### src/rtl/os_ctrl_pkg.sv
// Shared opcodes, scheduler state and trap-cause encodings for the OS control path.
package os_ctrl_pkg;

  localparam logic [5:0] OP_IN       = 6'h08;
  localparam logic [5:0] OP_JR       = 6'h13;
  localparam logic [5:0] OP_HALT     = 6'h19;
  localparam logic [5:0] OP_SET_PID  = 6'h1C;
  localparam logic [5:0] OP_KSWAP    = 6'h21;
  localparam logic [5:0] OP_BR_05    = 6'h05;
  localparam logic [5:0] OP_BEQ      = 6'h0A;
  localparam logic [5:0] OP_BNE      = 6'h0B;

  typedef enum logic [1:0] {
    ST_KERNEL = 2'd0,
    ST_USER   = 2'd1,
    ST_DRAIN  = 2'd2,
    ST_TRAP   = 2'd3
  } state_e;

  typedef enum logic [1:0] {
    CAUSE_NONE    = 2'b00,
    CAUSE_QUANTUM = 2'b01,
    CAUSE_SYSCALL = 2'b10,
    CAUSE_EXIT    = 2'b11
  } cause_e;

  // Control-flow and IN opcodes must not be the preemption point: the PC
  // they leave behind would not be a clean resume address.
  function automatic logic drain_exempt(input logic [5:0] op);
    return (op == OP_BR_05) || (op == OP_BEQ) || (op == OP_BNE) ||
           (op == OP_JR)    || (op == OP_IN);
  endfunction

endpackage

### src/rtl/quantum_scheduler_if.sv
// Core <-> scheduler signal bundle; master is the core/control unit side.
interface quantum_scheduler_if #(
  parameter int QUANTUM_W = 16,
  parameter int PID_W     = 6
);
  logic                 instr_valid;
  logic [5:0]           opcode;
  logic                 pid_wr;
  logic [PID_W-1:0]     pid_in;
  logic                 quantum_wr;
  logic [QUANTUM_W-1:0] quantum_in;
  logic                 io_ack;
  logic                 stall;
  logic                 trap;
  logic [1:0]           trap_cause;
  logic                 kernel_mode;
  logic [PID_W-1:0]     cur_pid;
  logic [QUANTUM_W-1:0] instr_count;

  modport master (
    output instr_valid, opcode, pid_wr, pid_in, quantum_wr, quantum_in, io_ack,
    input  stall, trap, trap_cause, kernel_mode, cur_pid, instr_count
  );

  modport slave (
    input  instr_valid, opcode, pid_wr, pid_in, quantum_wr, quantum_in, io_ack,
    output stall, trap, trap_cause, kernel_mode, cur_pid, instr_count
  );
endinterface

### src/rtl/quantum_scheduler_counter.sv
// Quantum register plus retired-instruction counter with an "about to hit" compare.
module quantum_counter #(
  parameter int W         = 16,
  parameter int DEFAULT_Q = 100
) (
  input  logic         clk,
  input  logic         rst_n,
  input  logic         i_load,
  input  logic [W-1:0] i_load_val,
  input  logic         i_clr,
  input  logic         i_en,
  output logic [W-1:0] o_count,
  output logic         o_hit_next
);
  logic [W-1:0] r_count;
  logic [W-1:0] r_quantum;
  logic [W-1:0] w_q_m1;

  // Quantum is never 0, so quantum-1 cannot underflow; comparing against it
  // flags the increment that lands exactly on the quantum.
  assign w_q_m1     = r_quantum - W'(1);
  assign o_hit_next = (r_count == w_q_m1);
  assign o_count    = r_count;

  // Quantum load (0 coerced to 1) and clear-priority counting.
  always_ff @(posedge clk or negedge rst_n) begin
    if (!rst_n) begin
      r_count   <= '0;
      r_quantum <= W'(DEFAULT_Q);
    end else begin
      if (i_load) r_quantum <= (i_load_val == '0) ? W'(1) : i_load_val;
      if (i_clr)      r_count <= '0;
      else if (i_en)  r_count <= r_count + W'(1);
    end
  end
endmodule

### src/rtl/quantum_scheduler.sv
// Round-robin preemption controller: mode/PID tracking, quantum expiry, traps, IN wait.
module quantum_scheduler
  import os_ctrl_pkg::*;
#(
  parameter int QUANTUM_W       = 16,
  parameter int DEFAULT_QUANTUM = 100,
  parameter int PID_W           = 6
) (
  input logic                clk,
  input logic                rst_n,
  quantum_scheduler_if.slave bus
);
  state_e             r_state;
  cause_e             r_cause;
  logic               r_trap;
  logic               r_kernel_mode;
  logic               r_armed;
  logic               r_io_wait;
  logic [PID_W-1:0]   r_pending_pid;
  logic [PID_W-1:0]   r_cur_pid;
  logic [QUANTUM_W-1:0] w_count;
  logic               w_hit_next;
  logic               w_retire;
  logic               w_kswap;
  logic               w_halt;

  assign w_retire = bus.instr_valid & ~r_io_wait;
  assign w_kswap  = (bus.opcode == OP_KSWAP);
  assign w_halt   = (bus.opcode == OP_HALT);

  quantum_counter #(.W(QUANTUM_W), .DEFAULT_Q(DEFAULT_QUANTUM)) u_cnt (
    .clk       (clk),
    .rst_n     (rst_n),
    .i_load    (bus.quantum_wr && (r_state == ST_KERNEL)),
    .i_load_val(bus.quantum_in),
    .i_clr     ((r_state == ST_KERNEL) || (r_state == ST_TRAP)),
    .i_en      (w_retire && (r_state == ST_USER)),
    .o_count   (w_count),
    .o_hit_next(w_hit_next)
  );

  // Scheduler FSM: dispatch, counting, drain to a safe preemption point, trap.
  always_ff @(posedge clk or negedge rst_n) begin
    if (!rst_n) begin
      r_state       <= ST_KERNEL;
      r_cause       <= CAUSE_NONE;
      r_trap        <= 1'b0;
      r_kernel_mode <= 1'b1;
      r_armed       <= 1'b0;
      r_pending_pid <= '0;
      r_cur_pid     <= '0;
    end else begin
      r_trap <= 1'b0;
      case (r_state)
        ST_KERNEL: begin
          if (bus.pid_wr && (bus.pid_in != '0)) begin
            r_pending_pid <= bus.pid_in;
            r_armed       <= 1'b1;
          end
          if (w_retire && (bus.opcode == OP_JR) && r_armed) begin
            r_state       <= ST_USER;
            r_cur_pid     <= r_pending_pid;
            r_armed       <= 1'b0;
            r_kernel_mode <= 1'b0;
          end
        end
        ST_USER: begin
          if (w_retire) begin
            if (w_kswap) begin
              r_state <= ST_TRAP; r_trap <= 1'b1; r_cause <= CAUSE_SYSCALL;
            end else if (w_halt) begin
              r_state <= ST_TRAP; r_trap <= 1'b1; r_cause <= CAUSE_EXIT;
            end else if (w_hit_next) begin
              r_state <= ST_DRAIN;
            end
          end
        end
        ST_DRAIN: begin
          if (w_retire) begin
            if (w_kswap) begin
              r_state <= ST_TRAP; r_trap <= 1'b1; r_cause <= CAUSE_SYSCALL;
            end else if (w_halt) begin
              r_state <= ST_TRAP; r_trap <= 1'b1; r_cause <= CAUSE_EXIT;
            end else if (!drain_exempt(bus.opcode)) begin
              r_state <= ST_TRAP; r_trap <= 1'b1; r_cause <= CAUSE_QUANTUM;
            end
          end
        end
        default: begin
          // Trap cycle: hand control back to the kernel; PID stays for it to read.
          r_state       <= ST_KERNEL;
          r_kernel_mode <= 1'b1;
        end
      endcase
    end
  end

  // IN wait: set by a retiring IN, cleared only by an ack that arrives while waiting.
  always_ff @(posedge clk or negedge rst_n) begin
    if (!rst_n) begin
      r_io_wait <= 1'b0;
    end else if (w_retire && (bus.opcode == OP_IN)) begin
      r_io_wait <= 1'b1;
    end else if (r_io_wait && bus.io_ack) begin
      r_io_wait <= 1'b0;
    end
  end

  assign bus.stall       = r_io_wait;
  assign bus.trap        = r_trap;
  assign bus.trap_cause  = r_cause;
  assign bus.kernel_mode = r_kernel_mode;
  assign bus.cur_pid     = r_cur_pid;
  assign bus.instr_count = w_count;

endmodule

### src/flat_wrapper.sv
// flat-port wrapper written by rule: the top's interface ports become plain ports
module quantum_scheduler_flat import os_ctrl_pkg::*;
#(
  parameter int QUANTUM_W       = 16,
  parameter int DEFAULT_QUANTUM = 100,
  parameter int PID_W           = 6
)
  (clk, rst_n, bus_instr_valid, bus_opcode, bus_pid_wr, bus_pid_in, bus_quantum_wr, bus_quantum_in, bus_io_ack, bus_stall, bus_trap, bus_trap_cause, bus_kernel_mode, bus_cur_pid, bus_instr_count);
  quantum_scheduler_if #(.QUANTUM_W(QUANTUM_W), .PID_W(PID_W)) bus_i ();
  input logic clk;
  input logic rst_n;
  input wire logic [$bits(bus_i.instr_valid)-1:0] bus_instr_valid;
  input wire logic [$bits(bus_i.opcode)-1:0] bus_opcode;
  input wire logic [$bits(bus_i.pid_wr)-1:0] bus_pid_wr;
  input wire logic [$bits(bus_i.pid_in)-1:0] bus_pid_in;
  input wire logic [$bits(bus_i.quantum_wr)-1:0] bus_quantum_wr;
  input wire logic [$bits(bus_i.quantum_in)-1:0] bus_quantum_in;
  input wire logic [$bits(bus_i.io_ack)-1:0] bus_io_ack;
  output wire logic [$bits(bus_i.stall)-1:0] bus_stall;
  output wire logic [$bits(bus_i.trap)-1:0] bus_trap;
  output wire logic [$bits(bus_i.trap_cause)-1:0] bus_trap_cause;
  output wire logic [$bits(bus_i.kernel_mode)-1:0] bus_kernel_mode;
  output wire logic [$bits(bus_i.cur_pid)-1:0] bus_cur_pid;
  output wire logic [$bits(bus_i.instr_count)-1:0] bus_instr_count;
  assign bus_i.instr_valid = bus_instr_valid;
  assign bus_i.opcode = bus_opcode;
  assign bus_i.pid_wr = bus_pid_wr;
  assign bus_i.pid_in = bus_pid_in;
  assign bus_i.quantum_wr = bus_quantum_wr;
  assign bus_i.quantum_in = bus_quantum_in;
  assign bus_i.io_ack = bus_io_ack;
  assign bus_stall = bus_i.stall;
  assign bus_trap = bus_i.trap;
  assign bus_trap_cause = bus_i.trap_cause;
  assign bus_kernel_mode = bus_i.kernel_mode;
  assign bus_cur_pid = bus_i.cur_pid;
  assign bus_instr_count = bus_i.instr_count;
  quantum_scheduler #(.QUANTUM_W(QUANTUM_W), .DEFAULT_QUANTUM(DEFAULT_QUANTUM), .PID_W(PID_W)) u_core (.clk(clk), .rst_n(rst_n), .bus(bus_i));
endmodule
### config.mk
export PLATFORM = asap7
export DESIGN_NAME = quantum_scheduler_flat
export DESIGN_NICKNAME = d
export VERILOG_FILES = /design/src/rtl/os_ctrl_pkg.sv /design/src/rtl/quantum_scheduler_if.sv /design/src/rtl/quantum_scheduler_counter.sv /design/src/rtl/quantum_scheduler.sv /design/src/flat_wrapper.sv
export SDC_FILE = /design/constraint.sdc
export NUM_CORES = 1
export LEC_CHECK = 0
export ABC_CLOCK_PERIOD_IN_PS = 260
export BUFFER_PORTS_ARGS = -buffer_cell BUFx2_ASAP7_75t_R
export CAP_MARGIN = 20
export CELL_PAD_IN_SITES_DETAIL_PLACEMENT = 0
export CELL_PAD_IN_SITES_GLOBAL_PLACEMENT = 1
export CORE_UTILIZATION = 45
export CORNER = BC
export DETAILED_ROUTE_END_ITERATION = 12
export PLACE_DENSITY = 0.83
export SLEW_MARGIN = 20
export SYNTH_ARGS = -nofsm -noshare
export SYNTH_HDL_FRONTEND = slang
export SYNTH_SLANG_ARGS = --single-unit
### constraint.sdc
# times in ps, capacitances in fF
create_clock -name clk -period 260 [get_ports clk]
set_input_delay 26 -clock clk [delete_from_list [all_inputs] [get_ports clk]]
set_output_delay 26 -clock clk [all_outputs]
set_load 3 [all_outputs]
### asap7_excerpts/config.mk
# Excerpt of asap7/config.mk
# The design's config.mk overrides what is set with ?=.
export DONT_USE_CELLS          = *x1p*_ASAP7* *xp*_ASAP7*
export DONT_USE_CELLS          += SDF* ICG*
export MIN_ROUTING_LAYER       ?= M2
export MIN_CLK_ROUTING_LAYER   ?= M4
export MAX_ROUTING_LAYER       ?= M7
### asap7_excerpts/tech.lef
# Excerpt of asap7/lef/asap7_tech_1x_201209.lef
LAYER M1
  TYPE ROUTING ;
  DIRECTION VERTICAL ;
  PITCH 0.036 ;
  WIDTH 0.018 ;
END M1
LAYER M2
  TYPE ROUTING ;
  DIRECTION HORIZONTAL ;
  WIDTH 0.018 ;
  PITCH 0.045 0.036 ;
END M2
LAYER M3
  TYPE ROUTING ;
  DIRECTION VERTICAL ;
  PITCH 0.036 ;
  WIDTH 0.018 ;
END M3
LAYER M4
  TYPE ROUTING ;
  DIRECTION HORIZONTAL ;
  PITCH 0.048 ;
  WIDTH 0.024 ;
END M4
LAYER M5
  TYPE ROUTING ;
  DIRECTION VERTICAL ;
  PITCH 0.048 ;
  WIDTH 0.024 ;
END M5
LAYER M6
  TYPE ROUTING ;
  DIRECTION HORIZONTAL ;
  PITCH 0.064 ;
  WIDTH 0.032 ;
END M6
LAYER M7
  TYPE ROUTING ;
  DIRECTION VERTICAL ;
  PITCH 0.064 ;
  WIDTH 0.032 ;
  TYPE ROUTING ;
  DIRECTION VERTICAL ;
END M7
# Excerpt of asap7/lef/asap7sc7p5t_28_R_1x_220121a.lef
SITE asap7sc7p5t
  CLASS CORE ;
  SIZE 0.054 BY 0.270 ;
END asap7sc7p5t
### asap7_excerpts/setRC.tcl
# Excerpt of asap7/setRC.tcl
# Resistance in kohm and capacitance in fF, per um of wire. Final timing uses extracted values instead.
set_layer_rc -layer M2 -resistance 4.62311E-02 -capacitance 1.84542E-01
set_layer_rc -layer M3 -resistance 3.63251E-02 -capacitance 1.53955E-01
set_layer_rc -layer M4 -resistance 2.03083E-02 -capacitance 1.89434E-01
set_layer_rc -layer M5 -resistance 1.93005E-02 -capacitance 1.71593E-01
set_layer_rc -layer M6 -resistance 1.18619E-02 -capacitance 1.76146E-01
set_layer_rc -layer M7 -resistance 1.25311E-02 -capacitance 1.47030E-01
set_wire_rc -signal -resistance 3.23151E-02 -capacitance 1.73323E-01
set_wire_rc -clock -resistance 5.13971E-02 -capacitance 1.44549E-01
### asap7_excerpts/cells.lib
/* Parts of the Liberty data used for synthesis and timing (excerpt, values as in the source). It
   holds, for a selection of cell families, the type with the most total area after synthesis of run
   1. Some cells of the worst setup path after synthesis of run 1 are included. Some of that path's
   arcs have their delay table, with only the index points near the path's slews and loads. Of an
   arc's conditions, only those that set its delay on the path are kept. Further tables are
   examples, with their first few index points only. Units and nominal conditions, the same in each
   file, are given once. Other cells, attributes and tables are omitted. */
/* asap7/lib/NLDM/asap7sc7p5t_AO_RVT_FF_nldm_211120.lib.gz */
library (asap7sc7p5t_AO_RVT_FF_nldm_211120) {
  delay_model : table_lookup;
  capacitive_load_unit (1,ff);
  leakage_power_unit : "1pW";
  time_unit : "1ps";
  voltage_unit : "1V";
  nom_temperature : 0;
  nom_voltage : 0.77;
  operating_conditions (PVT_0P77V_0C) {
    process : 1;
    temperature : 0;
    voltage : 0.77;
  }
  lu_table_template (delay_template_7x7_x1) {
    variable_1 : input_net_transition;
    variable_2 : total_output_net_capacitance;
  }
  cell (AO32x1_ASAP7_75t_R) {
    area : 0.11664;
    pin (Y) {
      direction : output;
      function : "(A1 * A2 * A3) + (B1 * B2)";
      timing () {
        related_pin : "A2";
        timing_sense : positive_unate;
        timing_type : combinational;
        when : "(A1 * A3 * B1 * !B2)";
        cell_fall (delay_template_7x7_x1) {
          index_1 ("10, 20");
          index_2 ("0.72, 1.44, 2.88");
          values ( \
            "21.3967, 23.839, 27.9285", \
            "23.6934, 26.1286, 30.1894" \
          );
        }
      }
    }
    pin (A1) {
      direction : input;
      capacitance : 0.555933;
    }
    pin (A2) {
      direction : input;
      capacitance : 0.469737;
    }
    pin (A3) {
      direction : input;
      capacitance : 0.517448;
    }
    pin (B1) {
      direction : input;
      capacitance : 0.485909;
    }
    pin (B2) {
      direction : input;
      capacitance : 0.443089;
    }
  }
}
/* asap7/lib/NLDM/asap7sc7p5t_INVBUF_RVT_FF_nldm_220122.lib.gz */
library (asap7sc7p5t_INVBUF_RVT_FF_nldm_211120) {
  lu_table_template (delay_template_7x7_x1) {
    variable_1 : input_net_transition;
    variable_2 : total_output_net_capacitance;
  }
  cell (BUFx6f_ASAP7_75t_R) {
    area : 0.1458;
    pin (Y) {
      direction : output;
      function : "A";
      timing () {
        related_pin : "A";
        timing_sense : positive_unate;
        timing_type : combinational;
        cell_rise (delay_template_7x7_x1) {
          index_1 ("10, 20");
          index_2 ("5.76, 11.52, 23.04");
          values ( \
            "14.4453, 17.3573, 22.7503", \
            "17.0001, 19.9247, 25.3504" \
          );
        }
      }
    }
    pin (A) {
      direction : input;
      capacitance : 1.33316;
    }
  }
}
/* asap7/lib/NLDM/asap7sc7p5t_OA_RVT_FF_nldm_211120.lib.gz */
library (asap7sc7p5t_OA_RVT_FF_nldm_211120) {
  lu_table_template (delay_template_7x7_x1) {
    variable_1 : input_net_transition;
    variable_2 : total_output_net_capacitance;
  }
  cell (OA211x2_ASAP7_75t_R) {
    area : 0.11664;
    pin (Y) {
      direction : output;
      function : "(A1 * B * C) + (A2 * B * C)";
      timing () {
        related_pin : "C";
        timing_sense : positive_unate;
        timing_type : combinational;
        when : "(A1 * A2 * B)";
        cell_fall (delay_template_7x7_x1) {
          index_1 ("5, 10");
          index_2 ("1.44, 2.88");
          values ( \
            "27.1437, 30.0481", \
            "28.6706, 31.5883" \
          );
        }
      }
    }
    pin (A1) {
      direction : input;
      capacitance : 0.541166;
    }
    pin (A2) {
      direction : input;
      capacitance : 0.570419;
    }
    pin (B) {
      direction : input;
      capacitance : 0.437017;
    }
    pin (C) {
      direction : input;
      capacitance : 0.447261;
    }
  }
}
/* asap7/lib/NLDM/asap7sc7p5t_SIMPLE_RVT_FF_nldm_211120.lib.gz */
library (asap7sc7p5t_SIMPLE_RVT_FF_nldm_250407) {
  lu_table_template (delay_template_7x7) {
    variable_1 : input_net_transition;
    variable_2 : total_output_net_capacitance;
  }
  power_lut_template (power_template_7x7) {
    variable_1 : input_transition_time;
    variable_2 : total_output_net_capacitance;
  }
  cell (AND3x1_ASAP7_75t_R) {
    area : 0.08748;
    pin (Y) {
      direction : output;
      function : "(A * B * C)";
      timing () {
        related_pin : "A";
        timing_sense : positive_unate;
        timing_type : combinational;
        cell_rise (delay_template_7x7) {
          index_1 ("10, 20");
          index_2 ("0.72, 1.44");
          values ( \
            "17.3127, 19.9042", \
            "19.8466, 22.4517" \
          );
        }
      }
    }
    pin (A) {
      direction : input;
      capacitance : 0.653322;
    }
    pin (B) {
      direction : input;
      capacitance : 0.612447;
    }
    pin (C) {
      direction : input;
      capacitance : 0.645417;
    }
  }
  cell (NAND2x1_ASAP7_75t_R) {
    area : 0.08748;
    cell_leakage_power : 73.0228;
    leakage_power () {
      value : 73.0228;
    }
    pin (Y) {
      direction : output;
      function : "(!A) + (!B)";
      internal_power () {
        related_pin : "B";
        rise_power (power_template_7x7) {
          index_1 ("5, 10, 20");
          index_2 ("0.72, 1.44");
          values ( \
            "0.258992, 0.283162", \
            "0.236216, 0.257186", \
            "0.228164, 0.240709" \
          );
        }
      }
    }
    pin (A) {
      direction : input;
      capacitance : 1.07898;
    }
    pin (B) {
      direction : input;
      capacitance : 1.08055;
    }
  }
  cell (XNOR2x2_ASAP7_75t_R) {
    area : 0.16038;
    cell_leakage_power : 154.365;
    leakage_power () {
      value : 154.365;
    }
    pin (Y) {
      direction : output;
      function : "(A * B) + (!A * !B)";
    }
    pin (A) {
      direction : input;
      capacitance : 1.08224;
    }
    pin (B) {
      direction : input;
      capacitance : 1.01434;
    }
  }
}
/* asap7/lib/NLDM/asap7sc7p5t_SEQ_RVT_FF_nldm_220123.lib */
library (asap7sc7p5t_SEQ_RVT_FF_nldm_220123) {
  lu_table_template (delay_template_7x7) {
    variable_1 : input_net_transition;
    variable_2 : total_output_net_capacitance;
  }
  power_lut_template (passive_power_template_7x1) {
    variable_1 : input_transition_time;
  }
  cell (DFFASRHQNx1_ASAP7_75t_R) {
    area : 0.37908;
    leakage_power () {
      value : 190.671;
    }
    pin (QN) {
      direction : output;
      function : "IQN";
      timing () {
        related_pin : "CLK";
        timing_sense : non_unate;
        timing_type : rising_edge;
        cell_rise (delay_template_7x7) {
          index_1 ("5, 10, 20");
          index_2 ("2.88, 5.76");
          values ( \
            "46.3054, 55.9834", \
            "47.8334, 57.5094", \
            "50.5411, 60.2201" \
          );
        }
      }
    }
    pin (CLK) {
      direction : input;
      capacitance : 0.503152;
      internal_power () {
        when : "(!D * !RESETN * !SETN * !QN)";
        rise_power (passive_power_template_7x1) {
          index_1 ("5, 10");
          values ( \
            "0.3345, 0.32966" \
          );
        }
      }
    }
    pin (D) {
      direction : input;
      capacitance : 0.623429;
    }
    pin (RESETN) {
      direction : input;
      capacitance : 0.802909;
    }
    pin (SETN) {
      direction : input;
      capacitance : 1.16446;
    }
    ff (IQN,IQNN) {
      clear : "!SETN";
      clocked_on : "CLK";
      next_state : "!D";
      preset : "!RESETN";
    }
  }
}
; Cells and area after synthesis of run 1, for the excerpt's cell types
[synth_cells_by_type]
columns = cell_type, count, total_area_um2
row1 = DFFASRHQNx1, 52, 19.712
row2 = NAND2x1, 30, 2.624
row3 = XNOR2x2, 14, 2.245
row4 = AND3x1, 25, 2.187
row5 = OA211x2, 3, 0.350
row6 = BUFx6f, 2, 0.292
row7 = AO32x1, 2, 0.233
row8 = other types (30), 199, 18.123
row9 = total, 327, 45.767

; Worst setup path after synthesis of run 1, arc by arc
; No wires, ideal clock.
[synth_path_start]
kind = reg2reg
launch_clk_at_ps = 0.0
[synth_arcs]
columns = cell_type, pins, edge_in_out, in_slew_ps, load_fF, cell_delay_ps, out_arrival_ps
row1 = DFFASRHQNx1, CLK to QN, rise to rise, 0.0, 3.84, 48.0, 48.0
row2 = AND4x1, A to Y, rise to rise, 32.9, 1.33, 27.7, 75.7
row3 = BUFx6f, A to Y, rise to rise, 14.5, 8.13, 16.8, 92.5
row4 = AND3x1, A to Y, rise to rise, 11.6, 1.01, 18.8, 111.3
row5 = XNOR2x2, B to Y, rise to fall, 11.0, 0.44, 24.2, 135.4
row6 = OA211x2, C to Y, fall to fall, 6.1, 0.44, 25.5, 160.9
row7 = OA211x2, C to Y, fall to fall, 8.7, 1.07, 27.5, 188.4
row8 = AO32x1, A2 to Y, fall to fall, 10.3, 0.64, 21.2, 209.6
row9 = AO21x2, A2 to Y, fall to fall, 8.3, 0.62, 16.2, 225.8
[synth_path_end]
t_arrival_ps = 225.8
required_ps = 254.8
setup_slack_ps = 29.0

==> results of run 1 <==
[sequential cells by signal (all words and copies together) (netlist names), 2 cells and up]
signal                  cells
u_core.bus.cur_pid          6
u_core.bus.trap_cause       2
u_core.r_pending_pid        6
u_core.r_state              2
u_core.u_cnt.o_count       16
u_core.u_cnt.r_quantum     16
[cells in the final DEF, fill, tap and decap left out, types with 7 or more instances in the layout]
cell / count
AND2x2: 7
AND3x1: 25
AO21x1: 21
BUFx2: 86
BUFx3: 14
DFFASRHQNx1: 52
INVx1: 44
NAND2x1: 30
NOR2x1: 19
OA21x2: 16
OAI21x1: 7
OR2x2: 7
OR3x1: 11
OR4x1: 7
TIEHIx1: 52
XNOR2x2: 14
XOR2x2: 8
[worst reg2reg max path: stages, from the launching register on]
cell         delay, ps
DFFASRHQNx1         63
OR4x1               40
OR5x1               44
OR3x1               28
OR2x2               20
XNOR2x1              8
AO22x1              17
[power breakdown]
group	internal [uW]	switching [uW]
clock network	57.7	99.4
logic	339	276
registers	376	95.8
[stage by stage]
stage | utilization [%] | power (uW) | std cells | instance area [sq um] | hold slack, ps
final | 56.8 | 1240 | 544 | 57.0 | 2.15
after global routing | 56.8 | 1290 | 544 | 57.0 | 0.360
after CTS | 56.8 | 1250 | 544 | 57.0 | 2.77
after detailed placement | 54.6 | 1090 | 515 | 54.7 | 33.2
after global placement | 54.6 | 1080 | 515 | 54.7 | 33.3
after floorplan | - | 982 | 378 | 48.0 | 0.208
[layer usage]
layer / share of wire (%) / wire length [um] / GRT usage, %
M2: 39 / 349 / 17.5
M3: 48 / 425 / 15.3
M4: 9.3 / 83 / 2.49
M5: 3.9 / 35 / 2.49
M6: 0 / 0 / 0
M7: 0 / 0 / 0
[logic make-up after synthesis]
family | count (synthesis) | synth area share [%]
other | 1 | 0.0956
XOR/XNOR | 23 | 8.09
AO/OA/AOI/OAI | 66 | 15.6
flip-flops | 52 | 43.1
buffers and inverters | 55 | 6.40
AND/OR/NAND/NOR | 130 | 26.7
[layout make-up]
class | count | area (sq um) | area share, %
multi-input cells | 219 | 23.1 | 40.5
repair buffers | 95 | 7.13 | 12.5
clock inverters | 2 | 0.160 | 0.281
well taps | 74 | 2.16 | 3.78
flip-flops and latches | 52 | 19.7 | 34.6
clock buffers | 6 | 0.598 | 1.05
tie cells | 52 | 2.27 | 3.99
inverters | 44 | 1.92 | 3.37
[worst paths after layout]
check                      slack, ps                          to
max reg2reg                       26    u_core.u_cnt.o_count[14]
min                                2     u_core.u_cnt.o_count[5]
max in group asynchronous        183           u_core.r_state[0]
min in group clk                   4  u_core.u_cnt.r_quantum[12]
max                               26    u_core.u_cnt.o_count[14]
min reg2reg                       39      u_core.bus.kernel_mode
[repair_timing]
action                                 4_1_cts  5_1_grt
setup buffers                                0        0
endpoints found under the hold margin       20        0
hold buffers                                21        0
setup endpoints to repair                    0        0
==> summary.md, run 1 <==
Clock tree synthesis found a total of 52 sinks. After legalization and detailed placement, the total HPWL measured 704 um. After synthesis, the share of flip-flops with an asynchronous set or reset is 100%. The classification of the worst-slack hold path is input port to asynchronous set/reset pin. The H-tree was split into 2 levels. The logs give 0.536 for the final weighted congestion of routability-driven global placement and 592 for the fill cell instance count of the final layout. Summed over all failing endpoints, the final setup total negative slack is 0 ps. Counting the buffers created by CTS gives 5. TritonCTS built the clock tree.

Summing every instance area after synthesis gives 45.8 sq um. The first global-routing pass estimated 1500 um of wire. The die is 12.1 um tall. For this design, the slowest cell found on the critical path is DFFASRHQNx1. The routed wire length was 893 um. The tree is rooted in a BUFx2.

Clock-pin slew was measured on the worst setup and hold paths at 34 ps. The signal on the critical path passes through OR4x1 > OR5x1 > OR3x1 > OR2x2 > XNOR2x1 > AO22x1. Measured in cells, the most critical reg-to-reg path has a length of 6.

Start point of the critical path: u_core.u_cnt.o_count[5]. Counting distinct cell types in the post-synthesis netlist gives 37. Prior to clock tree synthesis, the placed netlist has a worst setup slack of 32.9 ps.

The count of state elements after synthesis is 52. 61 I/O pins were placed. The total overflow left after global routing is 0. Count of pins over their slew limit: 0. The prevailing post-synth register cell was DFFASRHQNx1.

The fraction of synthesized cell area taken by the top area cell type works out to 43.1%. The setup path with the least slack is of type flip-flop to flip-flop. For this run, the detailed router's first-pass iteration total came to 3. Detail-routed via count per cell: 6.24. The post-cts resize count is 0, and the number of global-route vias before repair is 3,306.

The later pin in the worst-skew pair is clocked with a latency of 44 ps. Input and output buffers added on the ports amount to 60. Max-cap violations in this run came to 0. The final route contains 3,396 vias. In this run the standard cell core region covers 100 sq um.

The antenna diode count was 0. After detailed routing, the average wire length per cell comes to 1.64 um. For the number of nets still failing antenna checks after routing, the log shows 0.

Yosys attributes the largest share of cell area to DFFASRHQNx1, NAND2x1, XNOR2x2, AND3x1, INVx1. The commonest cells after synthesis are DFFASRHQNx1, INVx1, NAND2x1. In the post-route analysis, the smallest setup slack over all paths is 26.3 ps. The share of the Yosys chip area taken by registers is 43.1%.

For this design the static power due to leakage is 0.0300 uW. Highest fanout seen on the critical path: 6. The horizontal extent of the die was 12.1 um. The worst register-to-register path begins at u_core.u_cnt.o_count[5].

Across the routed clock network, the largest skew measured is 4.86 ps. The logs give 74 for the number of DRC markers after the initial detailed-route iteration and 264 ps for the signal arrival time at the worst endpoint. At the worst endpoint, the required time is 290 ps. The run gives 0 as the final number of setup-violating endpoints.

STA classifies the critical path endpoint as a flip-flop. Derived from the worst setup path, the maximum achievable clock frequency is 4280 MHz. After detailed routing, the number of remaining DRC violations is 0. From synthesis to final layout, the design area changed by 24.6%. Row generation in the floorplan step produced 37 rows. The run gives 1 as the yosys synthesis warning count. The floorplan step defined a die boundary enclosing 146 sq um. Headroom to the max-slew limit came out at 57.2%. The number of cells produced by synthesis was 327. For the number of endpoints with negative hold slack in the final report, the log shows 0.

Initial core utilization: 45.6%. Setup repair after global routing left no endpoint under its margin. The run gives 503 as the number of nets at the end of the flow. Dividing total power by cell area gives a power density of 21,800 nW/um^2.

Entering global routing, the biggest net connects 41 pins. The maximum root-to-sink buffer count was 2. Of the cells placed in the final design, the portion with a size suffix greater than 1 is 36.4%. For the highest ir drop seen on vdd, the log shows 7210 uV. On the critical path the largest part of the delay comes from simple AND/OR/NAND/NOR gates. After layout, the worst path uses 89.9% of the clock period. The largest single stage delay on the critical path is 63 ps. At the pin with the least slew margin, the transition time is 137 ps. The run finished with clean final reports. Together, buffers and inverters on the worst path number 0. DFFASRHQNx1 takes more of the synthesized area than any other cell.

The most frequent cell after synthesis is DFFASRHQNx1. The all-layer global routing usage is 7.69%. The startpoint type of the worst setup path was a flip-flop.

Mean cell area of the mapped netlist: 0.140 sq um. The path length in cells of the critical path was 6. The post-layout minimum cycle time was 234 ps.
Power figures use the tool's default switching activity.
==> inputs of run 2 (changes only) <==
- ABC_CLOCK_PERIOD_IN_PS: 260 -> 250
- clock period: 260 -> 250 ps (I/O delays scaled with it)
==> summary.md, run 2 (synthesis gave the netlist of run 1 again) <==
Summed over all nets, the switching power comes to 501 uW. The root buffer cell chosen for the clock tree is BUFx2. The all-layer global routing usage is 7.81%. The maximum root-to-sink buffer count is 2. The setup path with the least slack is of type flip-flop to flip-flop.

Measured against its own limit, the worst slew margin works out to 59.7%. The depth of the most critical reg-to-reg path was 6. The critical register-to-register path endpoint is u_core.u_cnt.o_count[14].

Entering global routing, the biggest net connects 39 pins. Summing all placed instances gives a cell area of 55.0 sq um. TritonCTS built the clock tree.

The area added between synthesis and finish was 27.6%; the sequential share of power was 37.2%. The maximum frequency from static timing analysis is 4270 MHz. Before antenna repair, the detailed router went through 4 iterations.

The worst register-to-register path begins at u_core.u_cnt.o_count[5]. Counting the fill cells in the layout gives 578. Power spread over the standard cell area amounts to 22,200 nW/um^2.

The horizontal extent of the die came out at 12.1 um. The tools report the signal arrival time at the worst endpoint as 265 ps. Detailed placement finished with a half-perimeter wire length of 699 um. Wire length on M4: 64 um. The endpoint class of the critical path was a flip-flop.

The detail-routed via count per cell was 6.13; the number of instances in the placed design was 518. During I/O placement, the number of pins put on the boundary was 61. The run finished with clean final reports. The routed layout has 3,453 vias. Utilization after layout: 58.2%. Tracing the worst setup path back leads to its startpoint at u_core.u_cnt.o_count[5]. The final number of setup-violating endpoints is 0. The tools report the worst setup path endpoint as u_core.u_cnt.o_count[14]. Wires add up to 902 um. Source-to-sink clock delay at the later pin of the worst-skew pair: 45 ps. Leakage power figure: 0.0309 uW.

The run gives 0 as the number of remaining DRC errors. In the layout the commonest cells are BUFx2, DFFASRHQNx1, TIEHIx1. The number of global-route vias before repair is 3,423, and the relative contribution of the clock network to total power is 11.7%. The run gives 797 uW as the internal cell power. The classification of the worst-slack hold path is input port to flip-flop. Cells with a size suffix above 1 make up 38.9% of the layout. The highest fanout seen on the critical path is 6.

Most common library cell in the layout ignoring fill and taps: BUFx2. After layout, the worst setup slack is 15.6 ps. The y dimension of the die was 12.1 um; the antenna diode count was 0.

After global routing the overflow that remains totals 0. VDD sags by at most 5690 uV. The logs give 563 for the final cell count without fillers and 37 for the row count. Wire segments on M3 add up to 426 um in the final route.

Post-route standard cell area excluding fillers: 58.4 sq um. The area taken by multi-input logic gates came out at 23.1 sq um. TritonCTS created 5 clock buffers. Setup repair after global routing left no endpoint under its margin. The H-tree depth reported by CTS is 2, and the switching share of total power is 38.6%. Across the run, the number of max-cap violations was 0. The tools report the area taken by flip-flops and latches as 19.7 sq um.

Startpoint type of the worst setup path: a flip-flop. The first global-routing pass estimated 1530 um of wire. At the end of the flow, the number of nets in the layout was 522. After the first detailed-routing iteration, the DRC count stood at 83.

The average wire per cell in the routed design is 1.60 um, and the part of the total power dissipated in combinational logic is 51.0%. Adding up every negative setup slack in the final design gives 0 ps. After clock tree synthesis, the clock-pin slew on the worst setup and hold paths is 38 ps. Port buffering added 60 buffers. In the final routing, the length of wire on M2 measures 374 um. The die covers 146 sq um.

The tools report the number of nets still failing antenna checks after routing as 0. The run gives 16 ps as the flop-to-flop setup slack. The number of endpoints with negative hold slack in the final report was 0. At the pin with the least slew margin, the transition time is 129 ps. Timing analysis after detailed placement gives a worst setup slack of 24.7 ps. The congestion estimate from routability-driven global placement came to 0.568. For this design, the sink count on the clock tree is 52.

Initial core utilization: 45.6%. Post-layout minimum cycle time: 234 ps. STA puts the critical path data required time at 281 ps.

The count of pins over their slew limit is 0. The core region is 100 sq um. The final worst clock skew is 5.47 ps. Ratio of final minimum period to clock period: 93.8%.
run 2: cell count changes in the layout (fill, tap and decap cells not counted), sizes merged:
cell,change
BUF,+18
INV,+1
run 2: how the worst min path moves through the flow:
stage,cells after the start,from,to
after floorplan,0,rst_n,u_core.bus.kernel_mode
after global placement,2,bus_io_ack,u_core.bus.stall
after detailed placement,2,bus_io_ack,u_core.bus.stall
after CTS,3,bus_quantum_in[10],u_core.u_cnt.r_quantum[10]
after global routing,3,bus_quantum_in[5],u_core.u_cnt.r_quantum[5]
final,3,bus_quantum_in[11],u_core.u_cnt.r_quantum[11]
run 2: layout make-up:
cell class                      instances  area share [%]
Multi-Input combinational cell        219            39.5
Sequential cell                        52            33.8
Timing Repair Buffer                  114            14.7
Tie cell                               52            3.90
Tap cell                               74            3.70
Inverter                               44            3.30
Clock buffer                            5           0.624
Clock inverter                          3           0.524
run 2: per-layer routing:
metal | GRT usage (%) | vias up | share of wire, %
M7 | 0 | - | 0
M6 | 0 | 0 | 0
M5 | 2.54 | 0 | 4.0
M4 | 2.78 | 37 | 7.1
M3 | 15.4 | 151 | 47
M2 | 17.7 | 1892 | 41
M1 | - | 1373 | -
run 2: power by group through the flow:
stage | logic, uW | registers (uW) | clock network, uW
after floorplan | 528 | 493 | 0
after CTS | 660 | 483 | 157
after global placement | 643 | 490 | 0
after detailed placement | 649 | 491 | 0
final | 662 | 483 | 152
after global routing | 695 | 490 | 164
run 2: stage by stage:
stage | hold WS, ps | total power, uW
2_1_floorplan | -0.792 | 1020
3_3_place_gp | 32.3 | 1130
3_5_place_dp | 31.9 | 1140
4_1_cts | 0.922 | 1300
5_1_grt | 0.0425 | 1350
6_report | 2.21 | 1300
run 2: critical path, cell delays in order, from the launching register on:
cell and delay, ps:
DFFASRHQNx1 63, OR4x1 40, OR5x1 43, OR3x1 27
OR2x2 20, XNOR2x1 8, AO22x1 18
run 2: what timing repair did:
item,CTS,global route
setup buffers,0,0
gates resized for setup,0,0
hold endpoints to repair,31,9
hold buffers,28,9
==> inputs of run 3 (changes only) <==
- CORE_UTILIZATION: 45 -> 46
- CTS_BUF_LIST: not set -> BUFx8_ASAP7_75t_R
- PLACE_DENSITY: 0.83 -> 0.85
==> summary.md, run 3 (synthesis gave the netlist of run 1 again) <==
The final weighted congestion of routability-driven global placement was 0.565. The number of global-route vias before repair was 3,246. Clock root buffer master: BUFx8. The worst hold path depth was 2; the y dimension of the die was 12.0 um. In this design, the critical path's most frequently occurring cell is OA211x2.

For this block, the initial DRC count from the detailed router was 82. Die area: 143 sq um. For the worst setup path, the data required time is 284 ps. For this run, the detailed router's first-pass iteration total came to 4. TritonCTS built the clock tree. The wire-length estimate of the detail-placed layout is 707 um. Max-cap violations in this run came to 0.

The fraction of final layout cells with drive strength greater than 1 was 36.7%. Along the worst path, the maximum fanout reaches 5. The worst-case headroom to the max-slew limit is 57.2%. The sequential share of power was 35.6%.

Setup repair after global routing left no endpoint under its margin. Clock-pin slew was measured on the worst setup and hold paths at 15 ps. The share of total power dissipated in combinational logic is 48.8%.

Post-CTS setup repair buffer count: 0. The most common library cell in the layout ignoring fill and taps was BUFx2. The flow ran to the end, and the final reports show no timing, DRC or antenna violations. For this block, the via count after detailed routing is 3,414. The initialized floorplan defines 36 standard-cell rows. For this design the static power due to leakage is 0.0308 uW. The type of the worst setup path is flip-flop to flip-flop.

Counting along the longest clock path gives a buffer depth of 2. For the initial core utilization, the log shows 47.4%. The internal power of the cells totals 856 uW.

Summed over all nets, the switching power comes to 500 uW. The tools report the count of pins over their slew limit as 0. On the worst path, the slowest cell contributes a delay of 52 ps. The detail-routed via count per cell was 6.28. Traced cell by cell, the critical path runs through AND4x2 > AND3x1 > XNOR2x2 > OA211x2 > OA211x2 > AO32x1 > AO21x2.

The run gives 52 as the clock net sink count. Slowest stage cell on the critical path: DFFASRHQNx1. Timing analysis after detailed placement gives a worst setup slack of 24.5 ps.

Based on the critical path, the design can be clocked at up to 4360 MHz. The number of nets still failing antenna checks after routing is 0. In the global route stage, overall resource usage came out at 7.63%.

Once routing completed, OpenROAD measured the worst setup slack at 20.8 ps. From synthesis to final layout, the design area changed by 25.8%. Measured along the x axis, the die boundary spans 12.0 um.

Endpoint class of the critical path: a flip-flop. For this block, the routed nets add up to 889 um of wire. Adding up every negative setup slack in the final design gives 0 ps. Entering global routing, the biggest net connects 39 pins. Setup violations remaining at the end of the flow were counted as 0. The worst setup path is launched from a flip-flop. The repair_antennas step left the layout with diodes totalling 0.

The combined buffer and inverter count along the critical path works out to 0. Counting the buffers created by CTS gives 5. Data arrives at the worst endpoint at 263 ps. The clock network is responsible for 15.6% of the overall power. The number of top-level pins was 61. The number of endpoints with negative hold slack in the final report was 0. The power density normalized to cell area was 23,500 nW/um^2; the transition time at the pin with the least slew margin was 137 ps.

On the final layout, the worst clock skew is 3.14 ps. The run gives 96.6 sq um as the area of the core region. The worst-case IR drop observed on VDD is 8330 uV. The clock tree synthesis step divided the H-tree into 2 levels. The classification of the worst-slack hold path is input port to flip-flop. For this run, design rule violations remaining after detail routing come to 0. The average wire per cell in the routed design works out to 1.63 um.

In this run switching power makes up 36.9% of total power. The number of port buffers is 60, and the path length in cells of the critical path is 7. The post-layout minimum cycle time is 229 ps. The source-to-sink clock delay at the later pin of the worst-skew pair came out at 39 ps. Grouping stages by cell kind, the critical path spends the most delay in compound AO/OA/AOI/OAI gates. The first global-routing pass estimated 1470 um of wire. The worst register-to-register path has a depth of 7. The top cell types in the final layout, fill and taps aside, are BUFx2, DFFASRHQNx1, TIEHIx1. For the global-route congestion overflow total, the log shows 0. The worst path uses 91.7% of the clock period.

At the end of the flow, the number of nets in the layout was 505.
run 3: cell types whose count changed in the layout (fill, tap and decap cells not counted):
cell / previous run / this run
BUFx2: 102 / 78
BUFx8: 0 / 5
BUFx3: 17 / 19
INVx4: 0 / 2
INVx5: 3 / 1
run 3: worst paths after layout:
kind	from	to	slack [ps]
setup / recovery	u_core.u_cnt.r_quantum[6]	u_core.r_state[1]	21
min in group asynchronous	rst_n	u_core.bus.cur_pid[1]	6
hold reg to reg	u_core.bus.kernel_mode	u_core.bus.kernel_mode	39
setup reg to reg	u_core.u_cnt.r_quantum[6]	u_core.r_state[1]	21
hold / removal	bus_quantum_in[7]	u_core.u_cnt.r_quantum[7]	0.9
max in group asynchronous	rst_n	u_core.u_cnt.r_quantum[9]	178
run 3: final cells by class:
type,instances,area [sq um]
well taps,72,2.10
inverters,44,1.92
multi-input cells,219,23.1
clock inverters,3,0.277
repair buffers,97,7.35
fillers,546,39.0
flip-flops and latches,52,19.7
clock buffers,5,0.875
tie cells,52,2.27
run 3: through the flow:
| step | hold WS (ps) | cells | total power (uW) | utilization [%] | cell area (sq um) |
|---|---|---|---|---|---|
| global placement | 32.2 | 518 | 1140 | 57.1 | 55.1 |
| finish | 0.919 | 544 | 1360 | 59.6 | 57.6 |
| floorplan | -0.792 | 378 | 1020 | - | 48.0 |
| detailed placement | 32.0 | 518 | 1140 | 57.1 | 55.1 |
| global route | 0.160 | 544 | 1400 | 59.6 | 57.6 |
| CTS | 0.285 | 538 | 1360 | 59.2 | 57.2 |
run 3: power groups by stage:
stage                     Sequential [uW]  Combinational, uW  Clock, uW
after CTS                             483                660        214
after global placement                488                648          0
final                                 483                662        211
after floorplan                       493                528          0
after global routing                  489                692        223
after detailed placement              490                654          0
run 3: what timing repair did:
item | in CTS | in global routing
hold endpoints to repair | 12 | 6
resized for setup | 0 | 0
hold buffers | 12 | 6
run 3: worst register-to-register path, stage delays in order (launching register included):
cell	delay [ps]
DFFASRHQNx1	52
AND4x2	36
AND3x1	22
XNOR2x2	24
OA211x2	26
OA211x2	28
AO32x1	22
AO21x2	17
run 3: metal layers:
layer / share of wire (%) / GRT usage (%) / vias up / routed length [um]
M1: - / - / 1338 / -
M2: 39 / 17.8 / 1848 / 350
M3: 47 / 14.7 / 187 / 418
M4: 9.6 / 2.51 / 41 / 85
M5: 3.9 / 2.48 / 0 / 35
M6: 0 / 0 / 0 / 0
M7: 0 / 0 / - / 0
